**src/rtl/rb_arb_pkg.sv**
```systemverilog
// Shared definitions for the register-bank port arbiter.
//   state_e          : arbiter FSM states (IDLE -> BUSY -> RESP -> IDLE)
//   REQ_OP1/OP2/WB   : requester slot assignment on the request vectors
//   idx_w()          : width of a binary index into n requesters (at least 1)
package rb_arb_pkg;

  typedef enum logic [1:0] {
    S_IDLE = 2'd0,
    S_BUSY = 2'd1,
    S_RESP = 2'd2
  } state_e;

  localparam int REQ_OP1 = 0;
  localparam int REQ_OP2 = 1;
  localparam int REQ_WB  = 2;

  function automatic int idx_w(int n);
    return (n > 1) ? $clog2(n) : 1;
  endfunction

endpackage

```
**src/rtl/rb_port_arbiter_if.sv**
```systemverilog
// Requester and register-bank signal bundle for rb_port_arbiter.
//   req_valid/req_we/req_addr/req_wdata : flattened per-requester requests
//   req_grant/resp_valid                : one-hot pulses back to requesters
//   resp_data/resp_err                  : completion payload
//   rb_valid/rb_we/rb_addr/rb_wdata     : request to the register bank
//   rb_ready/rb_rdata                   : completion from the register bank
// master = the arbiter, slave = requesters plus register bank.
interface rb_port_arbiter_if #(
  parameter int NUM_REQ = 3,
  parameter int ADDR_W  = 4,
  parameter int DATA_W  = 32
);
  logic [NUM_REQ-1:0]        req_valid;
  logic [NUM_REQ-1:0]        req_we;
  logic [NUM_REQ*ADDR_W-1:0] req_addr;
  logic [NUM_REQ*DATA_W-1:0] req_wdata;
  logic [NUM_REQ-1:0]        req_grant;
  logic [NUM_REQ-1:0]        resp_valid;
  logic [DATA_W-1:0]         resp_data;
  logic                      resp_err;
  logic                      rb_valid;
  logic                      rb_we;
  logic [ADDR_W-1:0]         rb_addr;
  logic [DATA_W-1:0]         rb_wdata;
  logic                      rb_ready;
  logic [DATA_W-1:0]         rb_rdata;

  modport master (
    input  req_valid, req_we, req_addr, req_wdata, rb_ready, rb_rdata,
    output req_grant, resp_valid, resp_data, resp_err,
           rb_valid, rb_we, rb_addr, rb_wdata
  );

  modport slave (
    output req_valid, req_we, req_addr, req_wdata, rb_ready, rb_rdata,
    input  req_grant, resp_valid, resp_data, resp_err,
           rb_valid, rb_we, rb_addr, rb_wdata
  );
endinterface

```
**src/rtl/rb_port_arbiter_rr_pick.sv**
```systemverilog
// rr_pick: combinational round-robin selector.
//   req   : request vector
//   ptr   : highest-priority index this round (must be < N)
//   grant : one-hot winner (0 when nothing requests)
//   idx   : binary winner index
//   found : any request present
module rr_pick
  import rb_arb_pkg::*;
#(
  parameter int N     = 3,
  parameter int IDX_W = idx_w(N)
) (
  input  logic [N-1:0]     req,
  input  logic [IDX_W-1:0] ptr,
  output logic [N-1:0]     grant,
  output logic [IDX_W-1:0] idx,
  output logic             found
);

  logic [IDX_W:0] slot;

  // NOTE: every output of a combinational block gets a default before any
  // branch, otherwise paths that skip an assignment infer a latch.
  always_comb begin
    grant = '0;
    idx   = '0;
    found = 1'b0;
    slot  = '0;
    // Scan upward from ptr; one conditional subtract wraps modulo N.
    for (int k = 0; k < N; k++) begin
      slot = {1'b0, ptr} + (IDX_W + 1)'(k);
      if (slot >= (IDX_W + 1)'(N)) slot = slot - (IDX_W + 1)'(N);
      if (!found && req[slot[IDX_W-1:0]]) begin
        found                    = 1'b1;
        idx                      = slot[IDX_W-1:0];
        grant[slot[IDX_W-1:0]]   = 1'b1;
      end
    end
  end

endmodule

```
**src/rtl/rb_port_arbiter.sv**
```systemverilog
// rb_port_arbiter: shares the single register-bank port between pipeline
// requesters with round-robin grant and one transaction in flight.
//   clk   : rising-edge clock
//   reset : synchronous active-high reset, abandons any transaction silently
//   bus   : requester and register-bank handshakes (see rb_port_arbiter_if)
//   busy  : high whenever the arbiter is not idle
module rb_port_arbiter
  import rb_arb_pkg::*;
#(
  parameter int NUM_REQ = 3,
  parameter int ADDR_W  = 4,
  parameter int DATA_W  = 32,
  parameter int TIMEOUT = 16
) (
  input  logic                clk,
  input  logic                reset,
  rb_port_arbiter_if.master   bus,
  output logic                busy
);

  localparam int IDX_W = idx_w(NUM_REQ);
  localparam int CNT_W = (TIMEOUT > 1) ? $clog2(TIMEOUT) : 1;

  state_e               state_q, state_d;
  logic [IDX_W-1:0]     ptr_q, idx_q, pick_idx;
  logic [NUM_REQ-1:0]   pick_onehot, grant_q;
  logic                 pick_found;
  logic [CNT_W-1:0]     cnt_q;
  logic                 timeout_hit;
  logic                 rb_valid_q, rb_we_q, err_q;
  logic [ADDR_W-1:0]    rb_addr_q;
  logic [DATA_W-1:0]    rb_wdata_q, data_q;
  logic [ADDR_W-1:0]    addr_arr  [NUM_REQ];
  logic [DATA_W-1:0]    wdata_arr [NUM_REQ];

  rr_pick #(.N(NUM_REQ), .IDX_W(IDX_W)) u_pick (
    .req   (bus.req_valid),
    .ptr   (ptr_q),
    .grant (pick_onehot),
    .idx   (pick_idx),
    .found (pick_found)
  );

  always_comb begin
    for (int i = 0; i < NUM_REQ; i++) begin
      addr_arr[i]  = bus.req_addr[i*ADDR_W +: ADDR_W];
      wdata_arr[i] = bus.req_wdata[i*DATA_W +: DATA_W];
    end
  end

  // Counter starts at 0 on the first BUSY cycle, so rb_valid stays up for
  // exactly TIMEOUT cycles before the abort.
  assign timeout_hit = (TIMEOUT != 0) && (cnt_q == CNT_W'(TIMEOUT - 1));

  always_comb begin
    state_d = state_q;
    unique case (state_q)
      S_IDLE:  if (pick_found) state_d = S_BUSY;
      S_BUSY:  if (bus.rb_ready || timeout_hit) state_d = S_RESP;
      S_RESP:  state_d = S_IDLE;
      default: state_d = S_IDLE;
    endcase
  end

  // NOTE: sequential state uses non-blocking assignments so every register
  // samples pre-edge values regardless of statement order.
  always_ff @(posedge clk) begin
    if (reset) begin
      // NOTE: the datapath registers are reset too (they are flops, not a
      // memory) because every output must read 0 out of reset.
      state_q    <= S_IDLE;
      ptr_q      <= '0;
      idx_q      <= '0;
      cnt_q      <= '0;
      grant_q    <= '0;
      rb_valid_q <= 1'b0;
      rb_we_q    <= 1'b0;
      rb_addr_q  <= '0;
      rb_wdata_q <= '0;
      data_q     <= '0;
      err_q      <= 1'b0;
    end else begin
      state_q <= state_d;
      grant_q <= '0;
      unique case (state_q)
        S_IDLE: begin
          if (pick_found) begin
            grant_q    <= pick_onehot;
            idx_q      <= pick_idx;
            rb_valid_q <= 1'b1;
            rb_we_q    <= bus.req_we[pick_idx];
            rb_addr_q  <= addr_arr[pick_idx];
            rb_wdata_q <= wdata_arr[pick_idx];
            cnt_q      <= '0;
          end
        end
        S_BUSY: begin
          cnt_q <= cnt_q + 1'b1;
          // rb_ready is tested first so it wins over a same-cycle timeout.
          if (bus.rb_ready) begin
            rb_valid_q <= 1'b0;
            data_q     <= rb_we_q ? '0 : bus.rb_rdata;
            err_q      <= 1'b0;
          end else if (timeout_hit) begin
            rb_valid_q <= 1'b0;
            data_q     <= '0;
            err_q      <= 1'b1;
          end
        end
        S_RESP: begin
          ptr_q <= (idx_q == IDX_W'(NUM_REQ - 1)) ? '0 : idx_q + 1'b1;
          cnt_q <= '0;
        end
        default: ;
      endcase
    end
  end

  // Response payload is gated so it reads 0 outside the RESP pulse.
  assign busy           = (state_q != S_IDLE);
  assign bus.req_grant  = grant_q;
  assign bus.resp_valid = (state_q == S_RESP) ? (NUM_REQ'(1) << idx_q) : '0;
  assign bus.resp_data  = (state_q == S_RESP) ? data_q : '0;
  assign bus.resp_err   = (state_q == S_RESP) && err_q;
  assign bus.rb_valid   = rb_valid_q;
  assign bus.rb_we      = rb_we_q;
  assign bus.rb_addr    = rb_addr_q;
  assign bus.rb_wdata   = rb_wdata_q;

endmodule

```
**src/flat_wrapper.sv**
```systemverilog
// flat-port wrapper written by rule: the top's interface ports become plain ports
module rb_port_arbiter_flat import rb_arb_pkg::*;
#(
  parameter int NUM_REQ = 3,
  parameter int ADDR_W  = 4,
  parameter int DATA_W  = 32,
  parameter int TIMEOUT = 16
)
  (clk, reset, busy, bus_req_valid, bus_req_we, bus_req_addr, bus_req_wdata, bus_rb_ready, bus_rb_rdata, bus_req_grant, bus_resp_valid, bus_resp_data, bus_resp_err, bus_rb_valid, bus_rb_we, bus_rb_addr, bus_rb_wdata);
  rb_port_arbiter_if #(.NUM_REQ(NUM_REQ), .ADDR_W(ADDR_W), .DATA_W(DATA_W)) bus_i ();
  input  logic clk;
  input  logic reset;
  output logic busy;
  input wire logic [$bits(bus_i.req_valid)-1:0] bus_req_valid;
  input wire logic [$bits(bus_i.req_we)-1:0] bus_req_we;
  input wire logic [$bits(bus_i.req_addr)-1:0] bus_req_addr;
  input wire logic [$bits(bus_i.req_wdata)-1:0] bus_req_wdata;
  input wire logic [$bits(bus_i.rb_ready)-1:0] bus_rb_ready;
  input wire logic [$bits(bus_i.rb_rdata)-1:0] bus_rb_rdata;
  output wire logic [$bits(bus_i.req_grant)-1:0] bus_req_grant;
  output wire logic [$bits(bus_i.resp_valid)-1:0] bus_resp_valid;
  output wire logic [$bits(bus_i.resp_data)-1:0] bus_resp_data;
  output wire logic [$bits(bus_i.resp_err)-1:0] bus_resp_err;
  output wire logic [$bits(bus_i.rb_valid)-1:0] bus_rb_valid;
  output wire logic [$bits(bus_i.rb_we)-1:0] bus_rb_we;
  output wire logic [$bits(bus_i.rb_addr)-1:0] bus_rb_addr;
  output wire logic [$bits(bus_i.rb_wdata)-1:0] bus_rb_wdata;
  assign bus_i.req_valid = bus_req_valid;
  assign bus_i.req_we = bus_req_we;
  assign bus_i.req_addr = bus_req_addr;
  assign bus_i.req_wdata = bus_req_wdata;
  assign bus_i.rb_ready = bus_rb_ready;
  assign bus_i.rb_rdata = bus_rb_rdata;
  assign bus_req_grant = bus_i.req_grant;
  assign bus_resp_valid = bus_i.resp_valid;
  assign bus_resp_data = bus_i.resp_data;
  assign bus_resp_err = bus_i.resp_err;
  assign bus_rb_valid = bus_i.rb_valid;
  assign bus_rb_we = bus_i.rb_we;
  assign bus_rb_addr = bus_i.rb_addr;
  assign bus_rb_wdata = bus_i.rb_wdata;
  rb_port_arbiter #(.NUM_REQ(NUM_REQ), .ADDR_W(ADDR_W), .DATA_W(DATA_W), .TIMEOUT(TIMEOUT)) u_core (.clk(clk), .reset(reset), .bus(bus_i), .busy(busy));
endmodule
```
**config.mk**
```make
export PLATFORM = asap7
export DESIGN_NAME = rb_port_arbiter_flat
export DESIGN_NICKNAME = d
export VERILOG_FILES = /design/src/rtl/rb_arb_pkg.sv /design/src/rtl/rb_port_arbiter_if.sv /design/src/rtl/rb_port_arbiter_rr_pick.sv /design/src/rtl/rb_port_arbiter.sv /design/src/flat_wrapper.sv
export SDC_FILE = /design/constraint.sdc
export NUM_CORES = 1
export LEC_CHECK = 0
export BUFFER_PORTS_ARGS = -buffer_cell BUFx4_ASAP7_75t_R
export CORE_MARGIN = 1
export CORE_UTILIZATION = 45
export CORNER = BC
export DETAILED_ROUTE_END_ITERATION = 16
export GPL_TIMING_DRIVEN = 0
export PLACE_DENSITY = 0.79
export SYNTH_ARGS = -nofsm -noshare
export SYNTH_HDL_FRONTEND = slang
export SYNTH_SLANG_ARGS = --single-unit
```
**constraint.sdc**
```tcl
# times in ps, capacitances in fF
create_clock -name clk -period 173 [get_ports clk]
set_input_delay 0 -clock clk [delete_from_list [all_inputs] [get_ports clk]]
set_output_delay 0 -clock clk [all_outputs]
set_load 10 [all_outputs]
```
==> summary.md, run 1 <==
| Metric | Value |
|---|---|
| DRC | 0 |
| Endpoints failing setup | 71 |
| Pwr per Cell Area | 19100 nW/µm² |
| Initial detailed-routing violation count | 223 |
| Peak supply drop | 7.40 mV |
| Worst-skew pair later-pin latency | 48 ps |
| Max Cap Viol | 0 |
| Fin area | 122 µm² |
| Core box area | 144 µm² |
| CTS tree | built |
| Final core occ | 84.7% |
| Final hold slack | 0.601 ps |
| Via-per-instance ratio | 6.85 |
| Area growth syn-to-layout | 83.0% |
| Min-delay worst type | in -> reg |
| First-pass DRT Iterations | 4 |
| Num ports | 227 |
| Slew Limit Headroom | 85.1% |
| Syn. warnings | 1 |
| WL/cell | 2.34 µm |
| Crit Path Max Fanout | 10 |
| N_diodes | 0 |
| Congestion Overflow GR | 0 |
| Starting Density | 46.3% |
| Pwr Total | 2330 µW |
| Worst setup margin | -14.8 ps |
| Global-route wire length before repair | 3.50 mm |
| Fin crit period | 188 ps |
| Crit. End Element | output pin |
| Status | finished with violations |
| CP Class | reg -> out |
| Combinational share of power | 38.1% |
| Seq/Total Area, Yosys | 36.8% |
| Clock slew seen by the registers of the worst setup and hold paths | 19 ps |
| Highest Clock Rate | 5320 MHz |
| Port Buffer Count | 225 |
| CTS Root Buffer Type | BUFx4 |
| Final net count | 1229 |
| Mapped Cells | 534 |
| WP data required | 173 ps |
| Most frequent cells in the layout | BUFx2 (307), BUFx4 (199), INVx1 (85), DFFHQNx1 (81), BUFx6f (59) |
| Mapped Nets | 683 |
| Cell area after placement | 92.1 µm² |
| Mapped Avg Cell Area | 0.125 µm² |
| Net switching power | 730 µW |
| Fraction of layout cells with a size suffix above 1 | 64.7% |
| Commonest non-fill, non-tap cell in the layout | BUFx2 |
| Total CTS buffers | 9 |
| Worst Path Arrival | 188 ps |
| Internal power | 1600 µW |
| #FFs+latches synth | 84 |
| M2 WL | 784 µm |
| Final period utilization | 109% |
| Final hold violations | 0 |
| Clock Skews | 2.96 ps |
| GRT Total Usage | 13.7% |
| Critical path launch point type | register |
| Setup TNS | -726 ps |
| Final HPWL DP | 1.52 mm |
| DRT antenna net count | 0 |
| # clock sinks | 84 |
| RSZ-0062 raised after global routing | true |
| Max-slew violations | 0 |
| H-tree depth | 3 |
| DR WL M3 | 1.39 mm |
| Die height | 14.2 µm |
| Seq pwr share | 36.6% |
| Clock Power Share | 25.3% |
| Worst-Margin Slew | 47.8 ps |
| Leak Pwr | 0.0805 µW |
| Switch share | 31.3% |
| Filler cell count | 510 |
| Std-Cell Rows | 44 |
| M4 wire length | 390 µm |
| Max clock buf depth | 2 |
| Die Area | 200 µm² |
| Synthesized area | 66.5 µm² |
| Pin count of the biggest net entering global routing | 14 |
| Synth cell types | 30 |
| Violated checks | negative setup slack |
| Post-Route WL | 2.74 mm |
| Number of global-route vias before repair | 7141 |
| Die W | 14.2 µm |
| GPL Wtd Cong | 0.582 |
| DR vias | 8030 |
[synth_stat cells, drive strengths merged]
master	n	share of area, %
AO221	39	8.6
OR5	1	0.18
DFFHQN	84	37
NAND3	2	0.48
BUF	51	6.3
OA33	2	0.44
OA211	3	0.53
OR3	8	1.1
OR4	1	0.15
AND4	38	5.8
INV	88	5.9
AND2	44	5.8
NAND2	6	0.88
NOR3	1	0.24
AND3	40	5.3
AO21	6	0.79
AO22	70	14
NOR2	42	5.6
AOI21	4	0.70
OA21	4	0.61
[final timing paths]
check | to | slack (ps) | from | depth (start not counted)
worst min-delay path | u_core.state_q[1] | 0.6 | bus_rb_ready | 4
worst max-delay path | bus_resp_data[2] | -15 | u_core.state_q[1] | 5
worst max register to register | u_core.bus.rb_wdata[16] | -15 | u_core.ptr_q[1] | 7
worst min register to register | u_core.data_q[29] | 44 | u_core.data_q[29] | 2
[power by group through the flow]
stage	registers (µW)	clock network, µW	logic [µW]
floorplan	875	0	425
global placement	879	0	654
detailed placement	879	0	658
CTS	852	585	787
global route	855	607	907
finish	853	590	887
[cell type report]
| class | count | area [µm²] | area share [%] |
|---|---|---|---|
| timing repair buffer | 535 | 47.9 | 39.3 |
| multi-input combinational | 311 | 34.8 | 28.6 |
| sequential | 84 | 24.5 | 20.2 |
| buffer | 51 | 5.82 | 4.78 |
| inverter | 88 | 3.92 | 3.22 |
| tap | 88 | 2.57 | 2.11 |
| clock buffer | 15 | 2.17 | 1.78 |
| clock inverter | 1 | 0.0729 | 0.0599 |
[cells by family (layout without fill, tap and decap cells)]
logic type / after synthesis / in the layout / share of synthesized area, %
buf+inv: 139 / 690 / 12.1
simple gates: 183 / 183 / 25.5
compound gates: 128 / 128 / 25.5
flops: 84 / 84 / 36.8
[worst max-delay path: stages, from the launching register on]
cell and delay (ps):
DFFHQNx2 48, INVx2 12, BUFx6f 17, BUFx6f 16, AND3x1 23, BUFx6f 18
[through the flow]
stage	setup slack (ps)	std cells
finish	-14.8	1173
global route	-19.7	1173
CTS	-8.95	1059
detailed placement	-18.4	847
global placement	-17.6	847
floorplan	-6.50	534
[flip-flops by register name, summed over array words and instances (netlist names)]
name,count
u_core.cnt_q,4
u_core.bus.rb_addr,4
u_core.bus.rb_we,1
u_core.bus.rb_wdata,32
u_core.bus.rb_valid,1
u_core.err_q,1
u_core.ptr_q,2
u_core.bus.req_grant,3
u_core.idx_q,2
u_core.state_q,2
u_core.data_q,32
[per-layer routing]
metal / up-vias / share of wire (%) / GRT usage, %
M1: 2975 / - / -
M2: 4047 / 29 / 27.5
M3: 829 / 51 / 28.3
M4: 169 / 14 / 6.47
M5: 4 / 6.3 / 4.69
M6: 6 / 0.073 / 0
M7: - / 0.18 / 0
[timing repair]
item	4_1_cts	5_1_grt
hold buffers	178	109
pin swaps	20	30
setup buffers	17	2
endpoints found under the hold margin	78	67
gates resized for setup	121	49
cloned	1	3
setup endpoints to repair	98	106
Power figures use the tool's default switching activity.
==> run 2, diff against run 1 <==
ABC_AREA = 1   (was unset)
CAP_MARGIN = 20   (was unset)
CORE_UTILIZATION = 46   (was 45)
PLACE_DENSITY = 0.78   (was 0.79)
==> run 2 against run 1 <==
Compared with the run above: the run still ends with negative setup slack unresolved; global-route usage down 0.75 points; area after synthesis is 17% higher; routed wire length rose by 11%; cell count increased by 19%; sequential power increased by 2.5%; hold slack is essentially flat; clock skew up 0.17 ps; design area rose by 16%; largest cell class unchanged; largest power group unchanged.
==> summary.md, run 2 <==
| Metric | Value |
|---|---|
| CP Class | reg -> reg |
| Slowest stage delay, CP | 41 ps |
| Slew Limit Headroom | 82.3% |
| Final Non-Filler Cells | 1400 |
| Final hold violations | 0 |
| GPL Wtd Cong | 0.576 |
| Seq pwr share | 31.7% |
| Syn. warnings | 1 |
| DRC | 0 |
| Top FF cell, synth | DFFHQNx1 |
| Worst Hold Depth | 6 |
| Num ports | 227 |
| Via-per-instance ratio | 6.49 |
| Slowest cell on crit path | DFFHQNx1 |
| Worst Setup Slack post-DPL | -58.1 ps |
| Synth area leader | DFFHQNx1 |
| Clock Skews | 3.13 ps |
| Top-count cell post-synth | INVx1 |
| Highest Clock Rate | 4370 MHz |
| Min-delay worst type | in -> reg |
| #FFs+latches synth | 84 |
| Critical Path, Cell by Cell | BUFx6f > XOR2x1 > NOR2x2 > NOR2x2 > INVx2 > NOR2x2 > NAND2x2 > NAND3x2 > BUFx2 > AOI21x1 > AOI21x1 |
| # clock sinks | 84 |
| DRT antenna net count | 0 |
| Commonest non-fill, non-tap cell in the layout | BUFx2 |
| First-pass DRT Iterations | 4 |
| Initial detailed-routing violation count | 143 |
| Flop2flop setup slack | -56 ps |
| Dpl cells | 988 |
| GRT Total Usage | 13.0% |
| CP top delay family | simple AND/OR/NAND/NOR gates |
| Worst setup margin | -56.0 ps |
| WL/cell | 2.18 µm |
| Final HPWL DP | 1.56 mm |
| Die W | 15.0 µm |
| GR peak layer | M3 |
| FF-to-FF path depth | 11 |
| Endpoints failing setup | 104 |
| Final hold slack | 0.622 ps |
| GRT M2 Usage | 26.4% |
| Total CTS buffers | 9 |
| Crit. End Element | register |
| GR Layer Usage M3 | 26.9% |
| Crit path buf inv count | 3 |
| Clock Power Share | 20.5% |
| Port Buffer Count | 225 |
| Synthesized area | 77.6 µm² |
| Area growth syn-to-layout | 81.6% |
| Core box area | 164 µm² |
| RSZ-0062 raised after global routing | true |
| Peak supply drop | 7.29 mV |
| WP data required | 212 ps |
| Critical path launch point type | register |
| Post-Route WL | 3.05 mm |
| Most frequent cells in the layout | BUFx2 (380), BUFx4 (198), INVx1 (164), AOI21x1 (113), DFFHQNx1 (83) |
| Mapped Cells | 669 |
| Global-route wire length before repair | 3.76 mm |
| Fin crit period | 229 ps |
| Final period utilization | 132% |
| Starting Density | 47.4% |
| Final net count | 1450 |
| Worst Path Arrival | 268 ps |
| Commonest cells post-synth | INVx1 (168), AOI21x1 (113), DFFHQNx1 (84), AO21x1 (50) |
| Internal power | 1720 µW |
| Cell mode on critical path | NOR2x2 |
| CP endpoint | u_core.bus.rb_wdata[27] |
| CTS Root Buffer Type | BUFx4 |
| Seq/Total Area, Yosys | 31.6% |
| Status | finished with violations |
| M4 Use GR | 3.35% |
| Pwr per Cell Area | 19600 nW/µm² |
| Number of global-route vias before repair | 7812 |
| Worst setup path startpoint | u_core.ptr_q[0] |
| Critical path depth | 11 |
| Mapped Nets | 818 |
| Reg-to-reg endpoint | u_core.bus.rb_wdata[27] |
| Synth cell types | 29 |
| Crit Path Max Fanout | 10 |
| Die height | 15.0 µm |
| Violated checks | negative setup slack |
| Post-synth top area share | 31.6% |
| Fraction of layout cells with a size suffix above 1 | 56.3% |
| Leak Pwr | 0.0912 µW |
| Max clock buf depth | 2 |
| Largest cells by area after synthesis | DFFHQNx1 (32%), AOI21x1 (17%), INVx1 (9.5%) |
| Max-slew violations | 0 |
| Max Cap Viol | 0 |
| Switch share | 37.6% |
| N_diodes | 0 |
| Cell area after placement | 104 µm² |
| Fin area | 141 µm² |
| Clock slew seen by the registers of the worst setup and hold paths | 21 ps |
| Fraction of registers with async set/reset | 0% |
| Mapped Avg Cell Area | 0.116 µm² |
| CTS tree | built |
| Pin count of the biggest net entering global routing | 15 |
| Net switching power | 1030 µW |
| Worst-Margin Slew | 56.6 ps |
| H-tree depth | 3 |
| Std-Cell Rows | 47 |
| Congestion Overflow GR | 0 |
| Worst-skew pair later-pin latency | 50 ps |
| Reg-to-Reg Start | u_core.ptr_q[0] |
| Combinational share of power | 47.8% |
| DR vias | 9082 |
| Die Area | 225 µm² |
[run 2: cell types whose count changed after synthesis, sizes merged, moves of 32 or more]
cell / previous run / this run
AND2: 44 / 7
AND4: 38 / 0
AO21: 6 / 50
AO22: 70 / 0
AO221: 39 / 0
AO32: 0 / 32
AOI21: 4 / 113
INV: 88 / 172
NOR3: 1 / 37
OAI21: 0 / 38
[run 2: through the flow]
step                      total power (µW)  utilization [%]  TNS (ps)
final                                 2760             86.0     -2602
after global routing                  2810             86.0     -3324
after CTS                             2610             77.8     -2383
after detailed placement              1900             63.3     -2414
after global placement                1900             63.3     -2364
after floorplan                       1620                -     -1612
[run 2: area by class of cell]
cell class | instances | area [µm²]
Fill cell | 568 | 23.0
Tap cell | 94 | 2.74
Multi-Input combinational cell | 361 | 42.0
Timing Repair Buffer | 619 | 55.2
Clock inverter | 3 | 0.292
Clock buffer | 13 | 1.78
Timing Repair inverter | 1 | 0.102
Inverter | 172 | 7.77
Buffer | 53 | 6.39
Sequential cell | 84 | 24.5
[run 2: worst min path at each step]
stage / startpoint / to / slack, ps
after floorplan: bus_req_addr[8] / u_core.bus.rb_addr[0] / 5
after global placement: bus_rb_rdata[30] / u_core.data_q[30] / 22
after detailed placement: bus_rb_rdata[28] / u_core.data_q[28] / 22
after CTS: bus_req_addr[6] / u_core.bus.rb_addr[2] / -19
after global routing: bus_req_wdata[18] / u_core.bus.rb_wdata[18] / 0.07
final: bus_req_wdata[18] / u_core.bus.rb_wdata[18] / 0.6
[run 2: power by group through the flow]
stage	combinational [µW]	clock, µW	sequential, µW
after floorplan	721	0	896
after global placement	999	0	900
after detailed placement	1000	0	900
after CTS	1190	557	870
after global routing	1350	583	877
final	1320	565	874
[run 2: worst min-delay path, delay by kind of cell]
kind	cells	cell delay, ps
AOI/OAI and AO/OA	2	16
buffers and inverters	3	35
and+or+nand+nor	1	11
[run 2: routing by layer]
metal	share of wire (%)	wire length [µm]
M5	7.2	220
M7	0	0
M4	9.3	282
M2	30	902
M6	0	0
M3	54	1640
[run 2: cells by family after synthesis]
kind of cell,share of synthesized area (%)
and+or+nand+nor,17.7
xor gates and xnor gates,0.226
buffers and inverters,16.2
AOI/OAI and AO/OA,34.3
DFF,31.6
[run 2: timing repair]
| action | CTS | global route |
|---|---|---|
| gates resized for setup | 144 | 25 |
| hold endpoints to repair | 76 | 69 |
| cloned | 7 | 4 |
| setup buffers | 17 | 14 |
| hold buffers | 206 | 151 |
| setup endpoints to repair | 106 | 112 |
| pin swaps | 12 | 15 |
==> run 3, diff against run 2 <==
CORE_MARGIN = 2   (was 1)
==> run 3 against run 2 <==
Compared with the run above: the flow still finishes with violations (negative setup slack); critical endpoint is now u_core.bus.rb_wdata[2]; setup slack better by 1.9 ps; largest power group unchanged; global-route usage down 1.8 points; clock power up 8.5%.
==> summary.md, run 3 (synthesis gave the netlist of run 2 again) <==
| Metric | Value |
|---|---|
| Slew Limit Headroom | 83.8% |
| Internal power | 1750 µW |
| Clock Power Share | 21.9% |
| Endpoints failing setup | 108 |
| Reg-to-Reg Start | u_core.ptr_q[1] |
| Final hold slack | 0.209 ps |
| Global-route wire length before repair | 4.03 mm |
| WP data required | 215 ps |
| Worst Path Arrival | 269 ps |
| Initial detailed-routing violation count | 177 |
| Most frequent cells in the layout | BUFx2 (380), BUFx4 (198), INVx1 (164), AOI21x1 (113), DFFHQNx1 (83) |
| Crit. End Element | register |
| Area growth syn-to-layout | 82.4% |
| Cell area after placement | 104 µm² |
| GRT Total Usage | 11.1% |
| Final hold violations | 0 |
| Pwr per Cell Area | 19800 nW/µm² |
| Via-per-instance ratio | 6.56 |
| Final net count | 1452 |
| H-tree depth | 3 |
| Worst-Margin Slew | 51.9 ps |
| Commonest non-fill, non-tap cell in the layout | BUFx2 |
| Pin count of the biggest net entering global routing | 16 |
| DRC | 0 |
| Worst setup path startpoint | u_core.ptr_q[1] |
| WL/cell | 2.39 µm |
| Worst Hold Depth | 6 |
| DRT antenna net count | 0 |
| Num ports | 227 |
| Critical path launch point type | register |
| Fraction of layout cells with a size suffix above 1 | 56.3% |
| Switch share | 37.6% |
| Seq pwr share | 31.2% |
| CTS tree | built |
| Final HPWL DP | 1.78 mm |
| Die Area | 288 µm² |
| Pwr Total | 2800 µW |
| Worst setup margin | -54.1 ps |
| Post-Route WL | 3.35 mm |
| RSZ-0062 raised after global routing | true |
| Core box area | 164 µm² |
| Status | finished with violations |
| Setup TNS | -2805 ps |
| CTS Root Buffer Type | BUFx4 |
| N_diodes | 0 |
| Worst-skew pair later-pin latency | 50 ps |
| Die W | 17.0 µm |
| Net switching power | 1050 µW |
| Clock slew seen by the registers of the worst setup and hold paths | 22 ps |
| Total CTS buffers | 9 |
| Leak Pwr | 0.0919 µW |
| Slowest stage delay, CP | 41 ps |
| Max clock buf depth | 2 |
| Number of global-route vias before repair | 7753 |
| Peak supply drop | 7.96 mV |
| Critical Path, Cell by Cell | BUFx6f > BUFx4f > NOR2x2 > NAND2x1 > NAND2x1 > NOR2x1 > NOR2x2 > NAND2x2 > NAND3x2 > BUFx6f > BUFx12f > AOI21x1 > AOI21x1 |
| Max-slew violations | 0 |
| Fin area | 141 µm² |
| First-pass DRT Iterations | 4 |
| Clock Skews | 3.91 ps |
| Starting Density | 47.4% |
| Max Cap Viol | 0 |
| CP Class | reg -> reg |
| # clock sinks | 84 |
| Port Buffer Count | 225 |
| Min-delay worst type | in -> reg |
| Slowest cell on crit path | DFFHQNx1 |
| FF-to-FF path depth | 13 |
| Die height | 17.0 µm |
| GPL Wtd Cong | 0.599 |
| Std-Cell Rows | 47 |
| Combinational share of power | 47.0% |
| Violated checks | negative setup slack |
| Crit Path Max Fanout | 10 |
| DR vias | 9200 |
| Worst hold start | bus_req_wdata[19] |
| Highest Clock Rate | 4400 MHz |
| Congestion Overflow GR | 0 |
| Fin crit period | 227 ps |
| Final period utilization | 131% |
| Filler cell count | 550 |
==> run 3: final cells by class <==
| type | count | area (µm²) | share of cell area (%) |
|---|---|---|---|
| Tap cell | 94 | 2.74 | 1.94 |
| Sequential cell | 84 | 24.5 | 17.3 |
| Multi-Input combinational cell | 361 | 42.0 | 29.7 |
| Inverter | 172 | 7.81 | 5.52 |
| Clock buffer | 12 | 1.91 | 1.35 |
| Clock inverter | 4 | 0.787 | 0.556 |
| Timing Repair Buffer | 622 | 55.0 | 38.8 |
| Buffer | 53 | 6.77 | 4.78 |
==> run 3: final timing paths <==
check,slack (ps),endpoint
setup / recovery,-54,u_core.bus.rb_wdata[2]
hold / removal,0.2,u_core.bus.rb_wdata[19]
setup reg to reg,-54,u_core.bus.rb_wdata[2]
hold reg to reg,43,u_core.data_q[28]
==> run 3: through the flow <==
stage	utilization [%]	cells	setup slack, ps
4_1_cts	78.5	1243	-47.6
3_5_place_dp	63.3	988	-58.4
2_1_floorplan	-	669	-44.7
3_3_place_gp	63.3	988	-57.4
5_1_grt	86.4	1402	-61.5
6_report	86.4	1402	-54.1
==> run 3: critical path: cells and delay by family (launching register included) <==
| family | cells | cell delay [ps] |
|---|---|---|
| AND/OR/NAND/NOR | 7 | 81 |
| buffers and inverters | 4 | 69 |
| flip-flops | 1 | 41 |
| AO/OA/AOI/OAI | 2 | 20 |
==> run 3: metal layers <==
layer | up-vias | track usage, % | wire (µm)
M2 | 4759 | 21.2 | 960
M3 | 748 | 23.6 | 1740
M7 | - | 0 | 6
M5 | 4 | 5.86 | 306
M6 | 4 | 0 | 0
M1 | 3448 | - | -
M4 | 237 | 3.43 | 333
==> run 3: timing repair <==
item | CTS | global route
hold buffers | 208 | 150
cloned | 7 | 0
setup buffers | 24 | 10
endpoints found under the hold margin | 75 | 69
pin swaps | 13 | 8
setup endpoints to repair | 105 | 112
resized for setup | 145 | 19
==> run 3: power groups by stage <==
stage	registers (µW)	clock network (µW)	logic (µW)
after floorplan	896	0	721
after global placement	899	0	1000
after detailed placement	900	0	1010
after CTS	870	609	1180
after global routing	877	630	1350
final	874	613	1320
